### src/rtl/debounce_strobe_pkg.sv
// debounce_strobe_pkg
//   Shared definitions for the debounce/strobe block.
//   - EDGE_RISE / EDGE_FALL / EDGE_BOTH : strobe trigger encodings
//   - edge_match()  : does an accepted new level match the trigger mode
//   - cnt_width()   : debounce counter width, never below 1 bit
package debounce_strobe_pkg;

  localparam int EDGE_RISE = 0;
  localparam int EDGE_FALL = 1;
  localparam int EDGE_BOTH = 2;

  // new_level is the value q is about to take, so a rise means new_level==1.
  function automatic logic edge_match(input int mode, input logic new_level);
    case (mode)
      EDGE_RISE: return new_level;
      EDGE_FALL: return !new_level;
      EDGE_BOTH: return 1'b1;
      default:   return 1'b0;
    endcase
  endfunction

  function automatic int cnt_width(input int cycles);
    int w;
    w = $clog2(cycles + 1);
    return (w < 1) ? 1 : w;
  endfunction

endpackage

### src/rtl/debounce_channel.sv
// debounce_channel
//   One input bit: synchroniser chain, debounce counter, stable level and
//   edge strobe.
//   Ports:
//     clk         in   clock, all state on rising edge
//     rst         in   synchronous active-low reset
//     d           in   raw asynchronous level
//     en          in   strobe enable (never blocks q updates)
//     q           out  registered debounced level
//     strobe      out  registered one-cycle pulse on an accepted matching edge
//     strobe_next out  combinational value strobe takes at the next edge,
//                      used by the parent to register strobe_any alongside
module debounce_channel
  import debounce_strobe_pkg::*;
#(
  parameter int DEBOUNCE_CYCLES = 8,
  parameter int SYNC_STAGES     = 2,
  parameter int EDGE_MODE       = EDGE_RISE
) (
  input  logic clk,
  input  logic rst,
  input  logic d,
  input  logic en,
  output logic q,
  output logic strobe,
  output logic strobe_next
);

  localparam int             CNT_W    = cnt_width(DEBOUNCE_CYCLES);
  localparam logic [CNT_W-1:0] CNT_LAST = CNT_W'(DEBOUNCE_CYCLES - 1);

  logic [SYNC_STAGES-1:0] sync_reg;
  logic [CNT_W-1:0]       cnt_reg;
  logic [CNT_W-1:0]       cnt_next;
  logic                   q_reg;
  logic                   q_next;
  logic                   strobe_reg;
  logic                   accept;
  logic                   s;

  assign s = sync_reg[SYNC_STAGES-1];

  // Any cycle where s agrees with q (including a one-cycle glitch mid-count)
  // drops the count back to 0. Acceptance happens on the cycle the count
  // has already reached its last value, so the counter never wraps.
  always_comb begin
    cnt_next    = '0;
    q_next      = q_reg;
    accept      = 1'b0;
    if (s != q_reg) begin
      if (cnt_reg == CNT_LAST) begin
        accept = 1'b1;
        q_next = s;
      end else begin
        cnt_next = cnt_reg + 1'b1;
      end
    end
    strobe_next = accept && en && edge_match(EDGE_MODE, s);
  end

  always_ff @(posedge clk) begin
    if (!rst) begin
      sync_reg   <= '0;
      cnt_reg    <= '0;
      q_reg      <= 1'b0;
      strobe_reg <= 1'b0;
    end else begin
      sync_reg   <= {sync_reg[SYNC_STAGES-2:0], d};
      cnt_reg    <= cnt_next;
      q_reg      <= q_next;
      strobe_reg <= strobe_next;
    end
  end

  assign q      = q_reg;
  assign strobe = strobe_reg;

endmodule

### src/rtl/debounce_strobe.sv
// debounce_strobe
//   Multi-channel debouncer with per-channel edge strobes.
//   Ports:
//     clk        in   clock, all state on rising edge
//     rst        in   synchronous active-low reset
//     d          in   [CHANNELS] raw asynchronous levels
//     en         in   [CHANNELS] per-channel strobe enable
//     q          out  [CHANNELS] debounced stable levels
//     strobe     out  [CHANNELS] one-cycle pulses on accepted edges
//     strobe_any out  OR of strobe, registered in the same edge
module debounce_strobe
  import debounce_strobe_pkg::*;
#(
  parameter int CHANNELS        = 4,
  parameter int DEBOUNCE_CYCLES = 8,
  parameter int SYNC_STAGES     = 2,
  parameter int EDGE_MODE       = EDGE_RISE
) (
  input  logic                clk,
  input  logic                rst,
  input  logic [CHANNELS-1:0] d,
  input  logic [CHANNELS-1:0] en,
  output logic [CHANNELS-1:0] q,
  output logic [CHANNELS-1:0] strobe,
  output logic                strobe_any
);

  if (CHANNELS < 1 || CHANNELS > 32) begin : g_bad_channels
    $error("debounce_strobe: CHANNELS must be 1..32");
  end
  if (DEBOUNCE_CYCLES < 1 || DEBOUNCE_CYCLES > 65535) begin : g_bad_cycles
    $error("debounce_strobe: DEBOUNCE_CYCLES must be 1..65535");
  end
  if (SYNC_STAGES < 2 || SYNC_STAGES > 4) begin : g_bad_sync
    $error("debounce_strobe: SYNC_STAGES must be 2..4");
  end
  if (EDGE_MODE != EDGE_RISE && EDGE_MODE != EDGE_FALL && EDGE_MODE != EDGE_BOTH) begin : g_bad_mode
    $error("debounce_strobe: EDGE_MODE must be EDGE_RISE, EDGE_FALL or EDGE_BOTH");
  end

  logic [CHANNELS-1:0] strobe_next;
  logic                strobe_any_reg;

  for (genvar gi = 0; gi < CHANNELS; gi++) begin : g_chan
    debounce_channel #(
      .DEBOUNCE_CYCLES (DEBOUNCE_CYCLES),
      .SYNC_STAGES     (SYNC_STAGES),
      .EDGE_MODE       (EDGE_MODE)
    ) u_chan (
      .clk         (clk),
      .rst         (rst),
      .d           (d[gi]),
      .en          (en[gi]),
      .q           (q[gi]),
      .strobe      (strobe[gi]),
      .strobe_next (strobe_next[gi])
    );
  end

  // Built from the channels' next-strobe values so it lands in the same
  // cycle as the strobe bits rather than one cycle behind them.
  always_ff @(posedge clk) begin
    if (!rst) begin
      strobe_any_reg <= 1'b0;
    end else begin
      strobe_any_reg <= |strobe_next;
    end
  end

  assign strobe_any = strobe_any_reg;

endmodule
### config.mk
export PLATFORM = ihp-sg13g2
export DESIGN_NAME = debounce_strobe
export DESIGN_NICKNAME = d
export VERILOG_FILES = /design/src/rtl/debounce_strobe_pkg.sv /design/src/rtl/debounce_channel.sv /design/src/rtl/debounce_strobe.sv
export SDC_FILE = /design/constraint.sdc
export NUM_CORES = 1
export LEC_CHECK = 0
export ABC_AREA = 0
export CORE_MARGIN = 22
export CORE_UTILIZATION = 30
export CTS_BUF_LIST = sg13g2_buf_16
export DETAILED_ROUTE_END_ITERATION = 8
export DONT_BUFFER_PORTS = 1
export SETUP_SLACK_MARGIN = 0.5
export SYNTH_ARGS = -nofsm -noshare
export SYNTH_HDL_FRONTEND = slang
export SYNTH_SLANG_ARGS = --single-unit
### constraint.sdc
create_clock -name clk -period 1.6 [get_ports clk]
set_input_delay 0.32 -clock clk [delete_from_list [all_inputs] [get_ports clk]]
set_output_delay 0.32 -clock clk [all_outputs]
set_load 0.01 [all_outputs]
==> PnR_summary.wiki, run 1 <==
{| class="wikitable"
! Metric !! Value
|-
| CP endpoint || strobe_any
|-
| Initial core utilization || 0.304
|-
| Setup TNS Final || 0 ns
|-
| Unrepaired setup endpoints after global routing || no
|-
| Final antenna diode count || 0
|-
| Post-Place Cell Area || 2670 µm²
|-
| Clock input transition at the sequential cells of the worst setup and hold paths || 0.02 ns
|-
| CTS Buffer Depth || 2
|-
| Data arrival time of the critical path || 0.87 ns
|-
| Netlist Area Pre-Place || 2520 µm²
|-
| R2r worst-path depth || 4
|-
| Multi-input combinational cell area || 811 µm²
|-
| Number of pins exceeding their max-slew limit in the final report || 0
|-
| Number of standard cells after synthesis || 119
|-
| Hold Path Origin || rst
|-
| Worst Tran Pin Value || 0.171 ns
|-
| Flip-flop and latch count after synthesis || 33
|-
| Cell Pwr Density || 733 nW/µm²
|-
| Total wirelength of the detailed-routed design || 3.10 mm
|-
| Placed wire-length estimate || 2.23 mm
|-
| Register Area || 1620 µm²
|-
| Die Y || 136 µm
|-
| R2R setup slack || 0.77 ns
|-
| Clk Latency, worst-skew pair || 0.16 ns
|-
| FF-to-FF End || strobe_any
|-
| Startpoint types || flop
|-
| Number of nets with antenna violations after detailed routing || 0
|-
| Crit Reg-Reg Startpoint || g_chan[0].u_chan.cnt_reg[0]
|-
| Avg Synthesized Cell Area || 21.2 µm²
|-
| Area growth from synthesis to layout || 23.6%
|-
| Max Freq || 1200 MHz
|-
| Hold buffers post-CTS || 0
|-
| Clock buffer count from CTS || 9
|-
| Total DRC errors in the routed layout || 0
|-
| Horiz. Die Dim || 136 µm
|-
| Post-detailed-route wirelength per cell || 19.9 µm
|-
| Critical-path cell list || nand3_1, nor4_2, nor4_1, nor2b_2
|-
| Total I/O pin count || 19
|-
| Post-synthesis share of cell area spent on xor and xnor gates || 0.0692
|-
| Clock net sink count || 33
|-
| Largest clock skew in the final design || 0.00223 ns
|-
| CTS Root Buffer Type || sg13g2_buf_16
|-
| Core area || 8270 µm²
|-
| Launch point of the critical path || g_chan[0].u_chan.cnt_reg[0]
|-
| WP data required || 1.64 ns
|-
| Static Leakage || 340 nW
|-
| Sequential cell area fraction in the yosys report || 0.642
|-
| Dominant combinational cell family by area after synthesis || simple AND/OR/NAND/NOR gates
|-
| Tap Cells || 0
|-
| Critical path's top delay family || simple AND/OR/NAND/NOR gates
|-
| Post-cts repair resize count || 0
|-
| Number of vias per cell || 4.88
|-
| Placer's final routability congestion estimate || 0.493
|-
| First-pass GRT wire length || 4.98 mm
|-
| Critical Path Fanout Max || 4
|-
| DRC marker count from the first detailed-route iteration || 18
|-
| Setup Crit Path Kind || reg2reg
|-
| Critical Path Max Stage Delay || 0.21 ns
|-
| Global-route usage over all layers || 0.0284
|-
| Post-synthesis share of cell area spent on and, or, nand and nor gates || 0.224
|-
| Critical path buffer and inverter count || 0
|-
| Number of max-fanout violations in the final report || 0
|-
| Setup bufs post-CTS || 0
|-
| Die area || 18,400 µm²
|-
| Commonest cells after routing, fill and taps aside || 33 x sg13g2_dfrbpq_1, 33 x sg13g2_tiehi, 16 x sg13g2_and2_1, 14 x sg13g2_nor2_1, 12 x sg13g2_nand2_1
|-
| Max FFs per register || 16
|-
| Worst hold path class || in2reg
|-
| Layout cell share with drive strength beyond 1 || 0.115
|-
| Number of cells on the critical path || 4
|-
| Portion of the clock cycle consumed by the worst path in the final layout || 0.521
|-
| Number of distinct library cells after synthesis || 17
|-
| Multiplexer share of the synthesized area || 0.0288
|-
| IR drop worst, VDD || 0.00389 V
|-
| Min Clock Period, post-route || 0.834 ns
|-
| Final Hold Vio Count || 0
|-
| YS warnings || 1
|-
| Leftover overflow at the end of global routing || 0
|-
| Drt pass-1 iters || 4
|-
| Number of buffers inserted by port buffering || 0
|-
| Antenna violations before repair || 0
|-
| Vias post-DR || 762
|-
| Summed area of non-filler cells in the final layout || 3110 µm²
|-
| Result of the run || complete, no violations
|-
| Synthesized-area fraction occupied by ao, oa, aoi and oai cells || 0
|-
| Htree depth || 3
|-
| Crit. End Element || flop
|-
| Total of endpoints with negative setup slack in the final report || 0
|-
| Worst-case headroom to the max-slew limit || 0.932
|-
| Filler cells || 518
|-
| Total of max-cap violations || 0
|-
| Final net count || 161
|-
| Number of global-route vias before repair || 833
|-
| Placement Rows || 24
|-
| Pin count of the biggest net entering global routing || 26
|-
| TritonCTS clock tree || built
|-
| Slowest cell on the critical path || sg13g2_dfrbpq_1
|}
## synth_stat cells
cell type | count | area share
sg13g2_tiehi | 1 | 0.0029
sg13g2_dfrbpq_1 | 33 | 0.64
sg13g2_and4_1 | 2 | 0.012
sg13g2_nor4_1 | 1 | 0.0043
sg13g2_nand3_1 | 4 | 0.014
sg13g2_nand2_1 | 12 | 0.035
sg13g2_xor2_1 | 8 | 0.046
sg13g2_nor2_1 | 14 | 0.040
sg13g2_nor2_2 | 2 | 0.0086
sg13g2_buf_2 | 2 | 0.0072
sg13g2_xnor2_1 | 4 | 0.023
sg13g2_and2_1 | 16 | 0.058
sg13g2_buf_1 | 9 | 0.026
sg13g2_nor2b_2 | 1 | 0.0050
sg13g2_mux2_1 | 4 | 0.029
sg13g2_nor4_2 | 4 | 0.035
sg13g2_and4_2 | 2 | 0.013
## cell type report
class,count,area share
Sequential cell,33,0.519
Clock buffer,9,0.131
Tie cell,33,0.0769
Multi-Input combinational cell,74,0.260
Clock inverter,7,0.0122
## metrics by stage
step / power (mW) / std cells / setup slack, ns / hold WS (ns) / util
after floorplan: 1.16 / 151 / 0.800 / 0.249 / -
after detailed placement: 1.16 / 140 / 0.765 / 0.253 / 0.322
final: 2.28 / 156 / 0.766 / 0.246 / 0.376
after global placement: 1.16 / 140 / 0.760 / 0.250 / 0.322
after CTS: 2.30 / 156 / 0.752 / 0.241 / 0.376
after global routing: 2.34 / 156 / 0.696 / 0.241 / 0.376
## metal layers
layer	wire [µm]	global-route usage	part of all wire	up-vias
Metal4	16	0	0.0052	0
Metal5	0	0	0	-
Metal1	-	-	-	443
Metal2	1480	0.0614	0.48	315
Metal3	1610	0.0530	0.52	4
## logic make-up after synthesis
group,Yosys count
xor+xnor,12
mux,4
buf+inv,11
flops,33
other cells,1
simple gates,58
## worst register-to-register path: cells and delay by family (launching register included)
kind	cells	stage delay (ns)
simple gates	4	0.51
flops	1	0.21
## power by group
part	total (mW)	internal [mW]	switching [mW]
Sequential	1.14	1.13	0.00423
Clock	1.13	0.828	0.298
Combinational	0.0194	0.00673	0.0126
## how the worst min path moves through the flow
stage,cells after the start,to
2_1_floorplan,1,g_chan[0].u_chan.sync_reg[1]
3_3_place_gp,1,g_chan[1].u_chan.sync_reg[1]
3_5_place_dp,1,g_chan[3].u_chan.sync_reg[1]
4_1_cts,1,g_chan[1].u_chan.sync_reg[0]
5_1_grt,1,g_chan[1].u_chan.sync_reg[0]
6_report,1,g_chan[1].u_chan.sync_reg[0]
No activity file was read; power rests on OpenSTA's default activity.
==> inputs of run 2 (changes only) <==
Clock period 1.6 ns to 0.8 ns, I/O delays scaled along.
==> PnR_summary.wiki, run 2 (same netlist as run 1, synthesis figures left out) <==
{| class="wikitable"
! Metric !! Value
|-
| Result of the run || complete, no violations
|-
| CTS Root Buffer Type || sg13g2_buf_16
|-
| Worst-case headroom to the max-slew limit || 0.930 (-0.00178)
|-
| Placed wire-length estimate || 2.36 mm (+5.6%)
|-
| Die area || 18,400 µm² (unchanged)
|-
| Number of buffers inserted by port buffering || 0 (unchanged)
|-
| Critical-path cell list || nand3_1, buf_1, nor4_2, nor4_1, nor2b_2
|-
| Clock buffer count from CTS || 9 (unchanged)
|-
| Clk Latency, worst-skew pair || 0.16 ns (about the same)
|-
| Placed cell count || 149 (+6.4%)
|-
| Cell Pwr Density || 1380 nW/µm² (+88%)
|-
| R2R setup slack || 0.01 ns (-0.75 ns)
|-
| Core area || 8270 µm² (unchanged)
|-
| Non-filler instance count after layout || 172 (+10%)
|-
| Portion of the clock cycle consumed by the worst path in the final layout || 0.985 (+0.463)
|-
| Number of nets with antenna violations after detailed routing || 0 (unchanged)
|-
| Min Clock Period, post-route || 0.788 ns (-0.0466 ns)
|-
| Total DRC errors in the routed layout || 0 (unchanged)
|-
| Number of vias per cell || 4.63 (-5.1%)
|-
| Slowest cell on the critical path || sg13g2_dfrbpq_2
|-
| Leftover overflow at the end of global routing || 0 (unchanged)
|-
| Multi-input combinational cell area || 869 µm² (+7.2%)
|-
| Crit. End Element || flop
|-
| Placer's final routability congestion estimate || 0.486 (-1.5%)
|-
| Unrepaired setup endpoints after global routing || yes
|-
| Register Area || 1650 µm² (+2.4%)
|-
| Tap Cells || 0 (unchanged)
|-
| TritonCTS clock tree || built
|-
| WP data required || 0.84 ns (-0.80 ns)
|-
| Vias post-DR || 797 (+4.6%)
|-
| Total I/O pin count || 19 (unchanged)
|-
| Global-route usage over all layers || 0.0315 (+0.00306)
|-
| Htree depth || 3 (unchanged)
|-
| Number of global-route vias before repair || 925 (+11%)
|-
| Largest clock skew in the final design || 0.00297 ns (+0.000740 ns)
|-
| Clock input transition at the sequential cells of the worst setup and hold paths || 0.02 ns (about the same)
|-
| Layout cell share with drive strength beyond 1 || 0.331 (+0.216)
|-
| Clock net sink count || 33 (unchanged)
|-
| Critical Path Fanout Max || 3 (-1)
|-
| DRC marker count from the first detailed-route iteration || 7 (-11)
|-
| Setup Crit Path Kind || reg2reg
|-
| Drt pass-1 iters || 2 (-2)
|-
| Critical Path Max Stage Delay || 0.18 ns (-0.03 ns)
|-
| Total of max-cap violations || 0 (unchanged)
|-
| Final Hold Vio Count || 0 (unchanged)
|-
| Hold Slack || 0.0903 ns (-0.156 ns)
|-
| Initial core utilization || 0.304 (unchanged)
|-
| Horiz. Die Dim || 136 µm (unchanged)
|-
| Filler cells || 507 (-2.1%)
|-
| Data arrival time of the critical path || 0.83 ns (-0.04 ns)
|-
| Post-detailed-route wirelength per cell || 20.5 µm (+3.0%)
|-
| Total of endpoints with negative setup slack in the final report || 0 (unchanged)
|-
| Pin count of the biggest net entering global routing || 26 (unchanged)
|-
| Final antenna diode count || 0 (unchanged)
|-
| Final net count || 177 (+9.9%)
|-
| Die Y || 136 µm (unchanged)
|-
| IR drop worst, VDD || 0.00945 V (+140%)
|-
| Worst Tran Pin Value || 0.175 ns (+0.00445 ns)
|-
| Number of pins exceeding their max-slew limit in the final report || 0 (unchanged)
|-
| Number of max-fanout violations in the final report || 0 (unchanged)
|-
| CTS Buffer Depth || 2 (unchanged)
|-
| Placement Rows || 24 (unchanged)
|-
| Worst hold path class || in2reg
|-
| Area growth from synthesis to layout || 32.2%
|-
| First-pass GRT wire length || 5.69 mm (+14%)
|-
| Most common cell after layout, fill and taps aside || sg13g2_tiehi
|-
| Max FFs per register || 16 (unchanged)
|-
| Max Freq || 1270 MHz (+5.9%)
|-
| Hold buffers post-CTS || 0 (unchanged)
|-
| Startpoint types || flop
|-
| Static Leakage || 330 nW (-3.0%)
|-
| Antenna violations before repair || 0 (unchanged)
|-
| Total wirelength of the detailed-routed design || 3.52 mm (+14%)
|-
| Commonest cells after routing, fill and taps aside || 33 x sg13g2_tiehi, 21 x sg13g2_dfrbpq_2, 16 x sg13g2_and2_1, 14 x sg13g2_nor2_2, 14 x sg13g2_buf_1
|}
==> run 2: metal layers <==
| layer | vias up | track usage | wire [µm] |
|---|---|---|---|
| Metal5 | - | 0 | 0 |
| Metal4 | 0 | 0 | 5 |
| Metal3 | 2 | 0.0546 | 1690 |
| Metal2 | 318 | 0.0735 | 1830 |
| Metal1 | 477 | - | - |
==> run 2: through the flow <==
step / utilization / power [mW] / setup WS [ns] / TNS, ns / cell area, µm²
final: 0.402 / 4.59 / 0.0123 / 0 / 3330
after global routing: 0.402 / 4.71 / -0.0317 / -0.131 / 3330
after CTS: 0.398 / 4.63 / 0.0115 / 0 / 3290
after detailed placement: 0.334 / 2.33 / 0.0128 / 0 / 2760
after global placement: 0.334 / 2.33 / 0.0133 / 0 / 2760
after floorplan: - / 2.36 / 0.0542 / 0 / 2900
==> run 2: worst paths after layout <==
| kind | from | to | cells after the start |
|---|---|---|---|
| worst max-delay path | g_chan[0].u_chan.cnt_reg[0] | strobe_any | 5 |
| worst min-delay path | d[1] | g_chan[1].u_chan.sync_reg[0] | 1 |
| worst max register to register | g_chan[0].u_chan.cnt_reg[0] | strobe_any | 5 |
| worst min register to register | g_chan[1].u_chan.sync_reg[0] | g_chan[1].u_chan.sync_reg[1] | 1 |
==> run 2: timing repair <==
item                       in CTS  in global routing
pin swaps                      19                 11
setup endpoints to repair      38                 38
resized for setup              14                  9
cloned                          0                  0
setup buffers                   6                  1
==> run 2: cell type report <==
type                       count  share of cell area
sequential                    33               0.497
timing repair buffer          16              0.0360
clock buffer                   9               0.123
tie                           33              0.0719
clock inverter                 7              0.0114
multi-input combinational     74               0.261
==> run 2: worst max-delay path, delay by kind of cell (launching register included) <==
family | cells | cell delay [ns]
and+or+nand+nor | 4 | 0.39
buffers and inverters | 1 | 0.11
DFF | 1 | 0.18
==> run 2: power by group <==
group | total [mW] | switching, mW | internal [mW]
Clock | 2.26 | 0.604 | 1.66
Sequential | 2.28 | 0.00702 | 2.27
Combinational | 0.0499 | 0.0331 | 0.0167
==> inputs of run 3 (changes only) <==
Settings changed: ABC_AREA 0 to default, REMOVE_ABC_BUFFERS from default to 1.
==> PnR_summary.wiki, run 3 (same netlist as run 1, synthesis figures left out) <==
{| class="wikitable"
! Metric !! Value
|-
| Result of the run || complete, no violations
|-
| Cell Pwr Density || 1320 nW/µm² (-4.5%)
|-
| Antenna violations before repair || 0 (unchanged)
|-
| Initial core utilization || 0.304 (unchanged)
|-
| Area growth from synthesis to layout || 38.3%
|-
| Most common cell after layout, fill and taps aside || sg13g2_tiehi
|-
| Final Hold Vio Count || 0 (unchanged)
|-
| Crit Reg-Reg Startpoint || g_chan[3].u_chan.cnt_reg[2]
|-
| Critical Path Max Stage Delay || 0.18 ns (about the same)
|-
| Total of max-cap violations || 0 (unchanged)
|-
| Number of vias per cell || 4.64 (+0.24%)
|-
| Slowest cell on the critical path || sg13g2_dfrbpq_1
|-
| Placed cell count || 155 (+4.0%)
|-
| Total wirelength of the detailed-routed design || 3.62 mm (+2.6%)
|-
| DRC marker count from the first detailed-route iteration || 21 (+14)
|-
| Total of endpoints with negative setup slack in the final report || 0 (unchanged)
|-
| Hold Crit Endpoint || g_chan[1].u_chan.sync_reg[0]
|-
| Clock net sink count || 33 (unchanged)
|-
| Post-Place Cell Area || 2780 µm² (+0.53%)
|-
| Placement Rows || 24 (unchanged)
|-
| Placer's final routability congestion estimate || 0.479 (-1.4%)
|-
| Worst Tran Pin Value || 0.205 ns (+0.0296 ns)
|-
| Hold Path Origin || rst
|-
| Static Leakage || 323 nW (-2.1%)
|-
| Tap Cells || 0 (unchanged)
|-
| Clock input transition at the sequential cells of the worst setup and hold paths || 0.02 ns (about the same)
|-
| Clock buffer count from CTS || 9 (unchanged)
|-
| Number of nets with antenna violations after detailed routing || 0 (unchanged)
|-
| Number of buffers inserted by port buffering || 0 (unchanged)
|-
| IR drop worst, VDD || 0.00799 V (-15%)
|-
| Hold buffers post-CTS || 0 (unchanged)
|-
| Startpoint types || flop
|-
| Global-route usage over all layers || 0.0302 (-0.00125)
|-
| Critical Path Fanout Max || 3 (unchanged)
|-
| TritonCTS clock tree || built
|-
| Number of pins exceeding their max-slew limit in the final report || 0 (unchanged)
|-
| Crit. End Element || flop
|-
| Clk Latency, worst-skew pair || 0.16 ns (about the same)
|-
| Total DRC errors in the routed layout || 0 (unchanged)
|-
| Tot Pwr || 4.58 mW (-0.18%)
|-
| Portion of the clock cycle consumed by the worst path in the final layout || 0.990 (+0.00530)
|-
| Largest clock skew in the final design || 0.00139 ns (-0.00157 ns)
|-
| R2r worst-path depth || 4 (-1)
|-
| R2R setup slack || 0.008 ns (about the same)
|-
| Final antenna diode count || 0 (unchanged)
|-
| Setup Crit Path Kind || reg2reg
|-
| CTS Buffer Depth || 2 (unchanged)
|-
| Leftover overflow at the end of global routing || 0 (unchanged)
|-
| Placed wire-length estimate || 2.46 mm (+4.2%)
|-
| Vias post-DR || 850 (+6.6%)
|-
| Unrepaired setup endpoints after global routing || yes
|-
| Pin count of the biggest net entering global routing || 26 (unchanged)
|-
| Max Freq || 1260 MHz (-0.54%)
|-
| Drt pass-1 iters || 3 (+1)
|-
| Max FFs per register || 16 (unchanged)
|-
| Final net count || 188 (+6.2%)
|-
| Die Y || 136 µm (unchanged)
|-
| Htree depth || 3 (unchanged)
|-
| FF-to-FF End || g_chan[3].u_chan.q
|-
| Number of max-fanout violations in the final report || 0 (unchanged)
|-
| CTS Root Buffer Type || sg13g2_buf_16
|-
| Worst hold path class || in2reg
|-
| Die area || 18,400 µm² (unchanged)
|-
| Number of cells on the worst hold path || 1 (unchanged)
|-
| Number of global-route vias before repair || 947 (+2.4%)
|-
| Total I/O pin count || 19 (unchanged)
|-
| Data arrival time of the critical path || 0.84 ns (about the same)
|-
| Post-detailed-route wirelength per cell || 19.8 µm (-3.5%)
|-
| Layout cell share with drive strength beyond 1 || 0.322 (-0.00899)
|-
| Worst-case headroom to the max-slew limit || 0.918 (-0.0118)
|-
| Core area || 8270 µm² (unchanged)
|-
| Post-Route Utilization || 0.421 (+0.0184)
|-
| Min Clock Period, post-route || 0.792 ns (+0.00424 ns)
|-
| Non-filler instance count after layout || 183 (+6.4%)
|-
| Horiz. Die Dim || 136 µm (unchanged)
|-
| Critical-path cell list || nand3_1, nor2_1, mux2_1, and2_1
|-
| WP data required || 0.84 ns (about the same)
|-
| Summed area of non-filler cells in the final layout || 3480 µm² (+4.6%)
|-
| First-pass GRT wire length || 5.65 mm (-0.63%)
|-
| Commonest cells after routing, fill and taps aside || 33 x sg13g2_tiehi, 20 x sg13g2_dfrbpq_1, 17 x sg13g2_buf_1, 16 x sg13g2_and2_1, 13 x sg13g2_dfrbpq_2
|-
| Setup TNS Final || 0 ns (unchanged)
|}
==> run 3: changes by cell type in the layout (fill, tap and decap cells not counted) <==
| cell | previous run | this run |
|---|---|---|
| sg13g2_nor2_2 | 14 | 12 |
| sg13g2_nand2_2 | 4 | 7 |
| sg13g2_buf_2 | 2 | 6 |
| sg13g2_nor4_1 | 1 | 0 |
| sg13g2_dfrbpq_1 | 12 | 20 |
| sg13g2_buf_1 | 14 | 17 |
| sg13g2_dfrbpq_2 | 21 | 13 |
| sg13g2_nand2_1 | 8 | 5 |
| sg13g2_buf_8 | 0 | 4 |
| sg13g2_nor4_2 | 4 | 5 |
| sg13g2_nor2_1 | 2 | 4 |
==> run 3: per-layer routing <==
layer	GRT usage	vias up	wire, µm
Metal5	0	-	0
Metal4	0	0	39
Metal3	0.0457	6	1590
Metal2	0.0796	348	1990
Metal1	-	496	-
==> run 3: final cells by class <==
cell class | count | area, µm²
clock buffers | 9 | 408
clock inverters | 7 | 38.1
fillers | 499 | 4790
multi-input cells | 74 | 884
flip-flops and latches | 33 | 1640
tie cells | 33 | 240
repair buffers | 27 | 272
==> run 3: worst max-delay path by stage <==
stage / from / endpoint
finish: g_chan[3].u_chan.cnt_reg[2] / g_chan[3].u_chan.q
global route: g_chan[3].u_chan.cnt_reg[2] / g_chan[3].u_chan.q
CTS: g_chan[2].u_chan.cnt_reg[2] / g_chan[2].u_chan.q
detailed placement: g_chan[0].u_chan.cnt_reg[2] / strobe_any
global placement: g_chan[0].u_chan.cnt_reg[2] / strobe_any
floorplan: g_chan[1].u_chan.cnt_reg[0] / g_chan[1].u_chan.q
==> run 3: critical path, delay by kind of cell, from the launching register on <==
family / cells / cell delay, ns
DFF: 1 / 0.18
muxes: 1 / 0.18
and+or+nand+nor: 3 / 0.32
==> run 3: repair_timing <==
item,in CTS,in global routing
resized for setup,36,8
hold endpoints to repair,0,0
setup endpoints to repair,38,38
pin swaps,36,16
setup buffers,8,4
==> run 3: report_power, final <==
| part | internal [mW] | total, mW | switching [mW] |
|---|---|---|---|
| Combinational | 0.0183 | 0.0520 | 0.0336 |
| Clock | 1.66 | 2.25 | 0.598 |
| Sequential | 2.27 | 2.27 | 0.00697 |
==> run 3: metrics by stage <==
stage / worst slack, ns / hold slack [ns]
final: 0.00806 / 0.0892
after global routing: -0.0502 / 0.0790
after CTS: -0.000580 / 0.0832
after detailed placement: 0.00651 / 0.252
after global placement: 0.00964 / 0.250
after floorplan: 0.0376 / 0.247
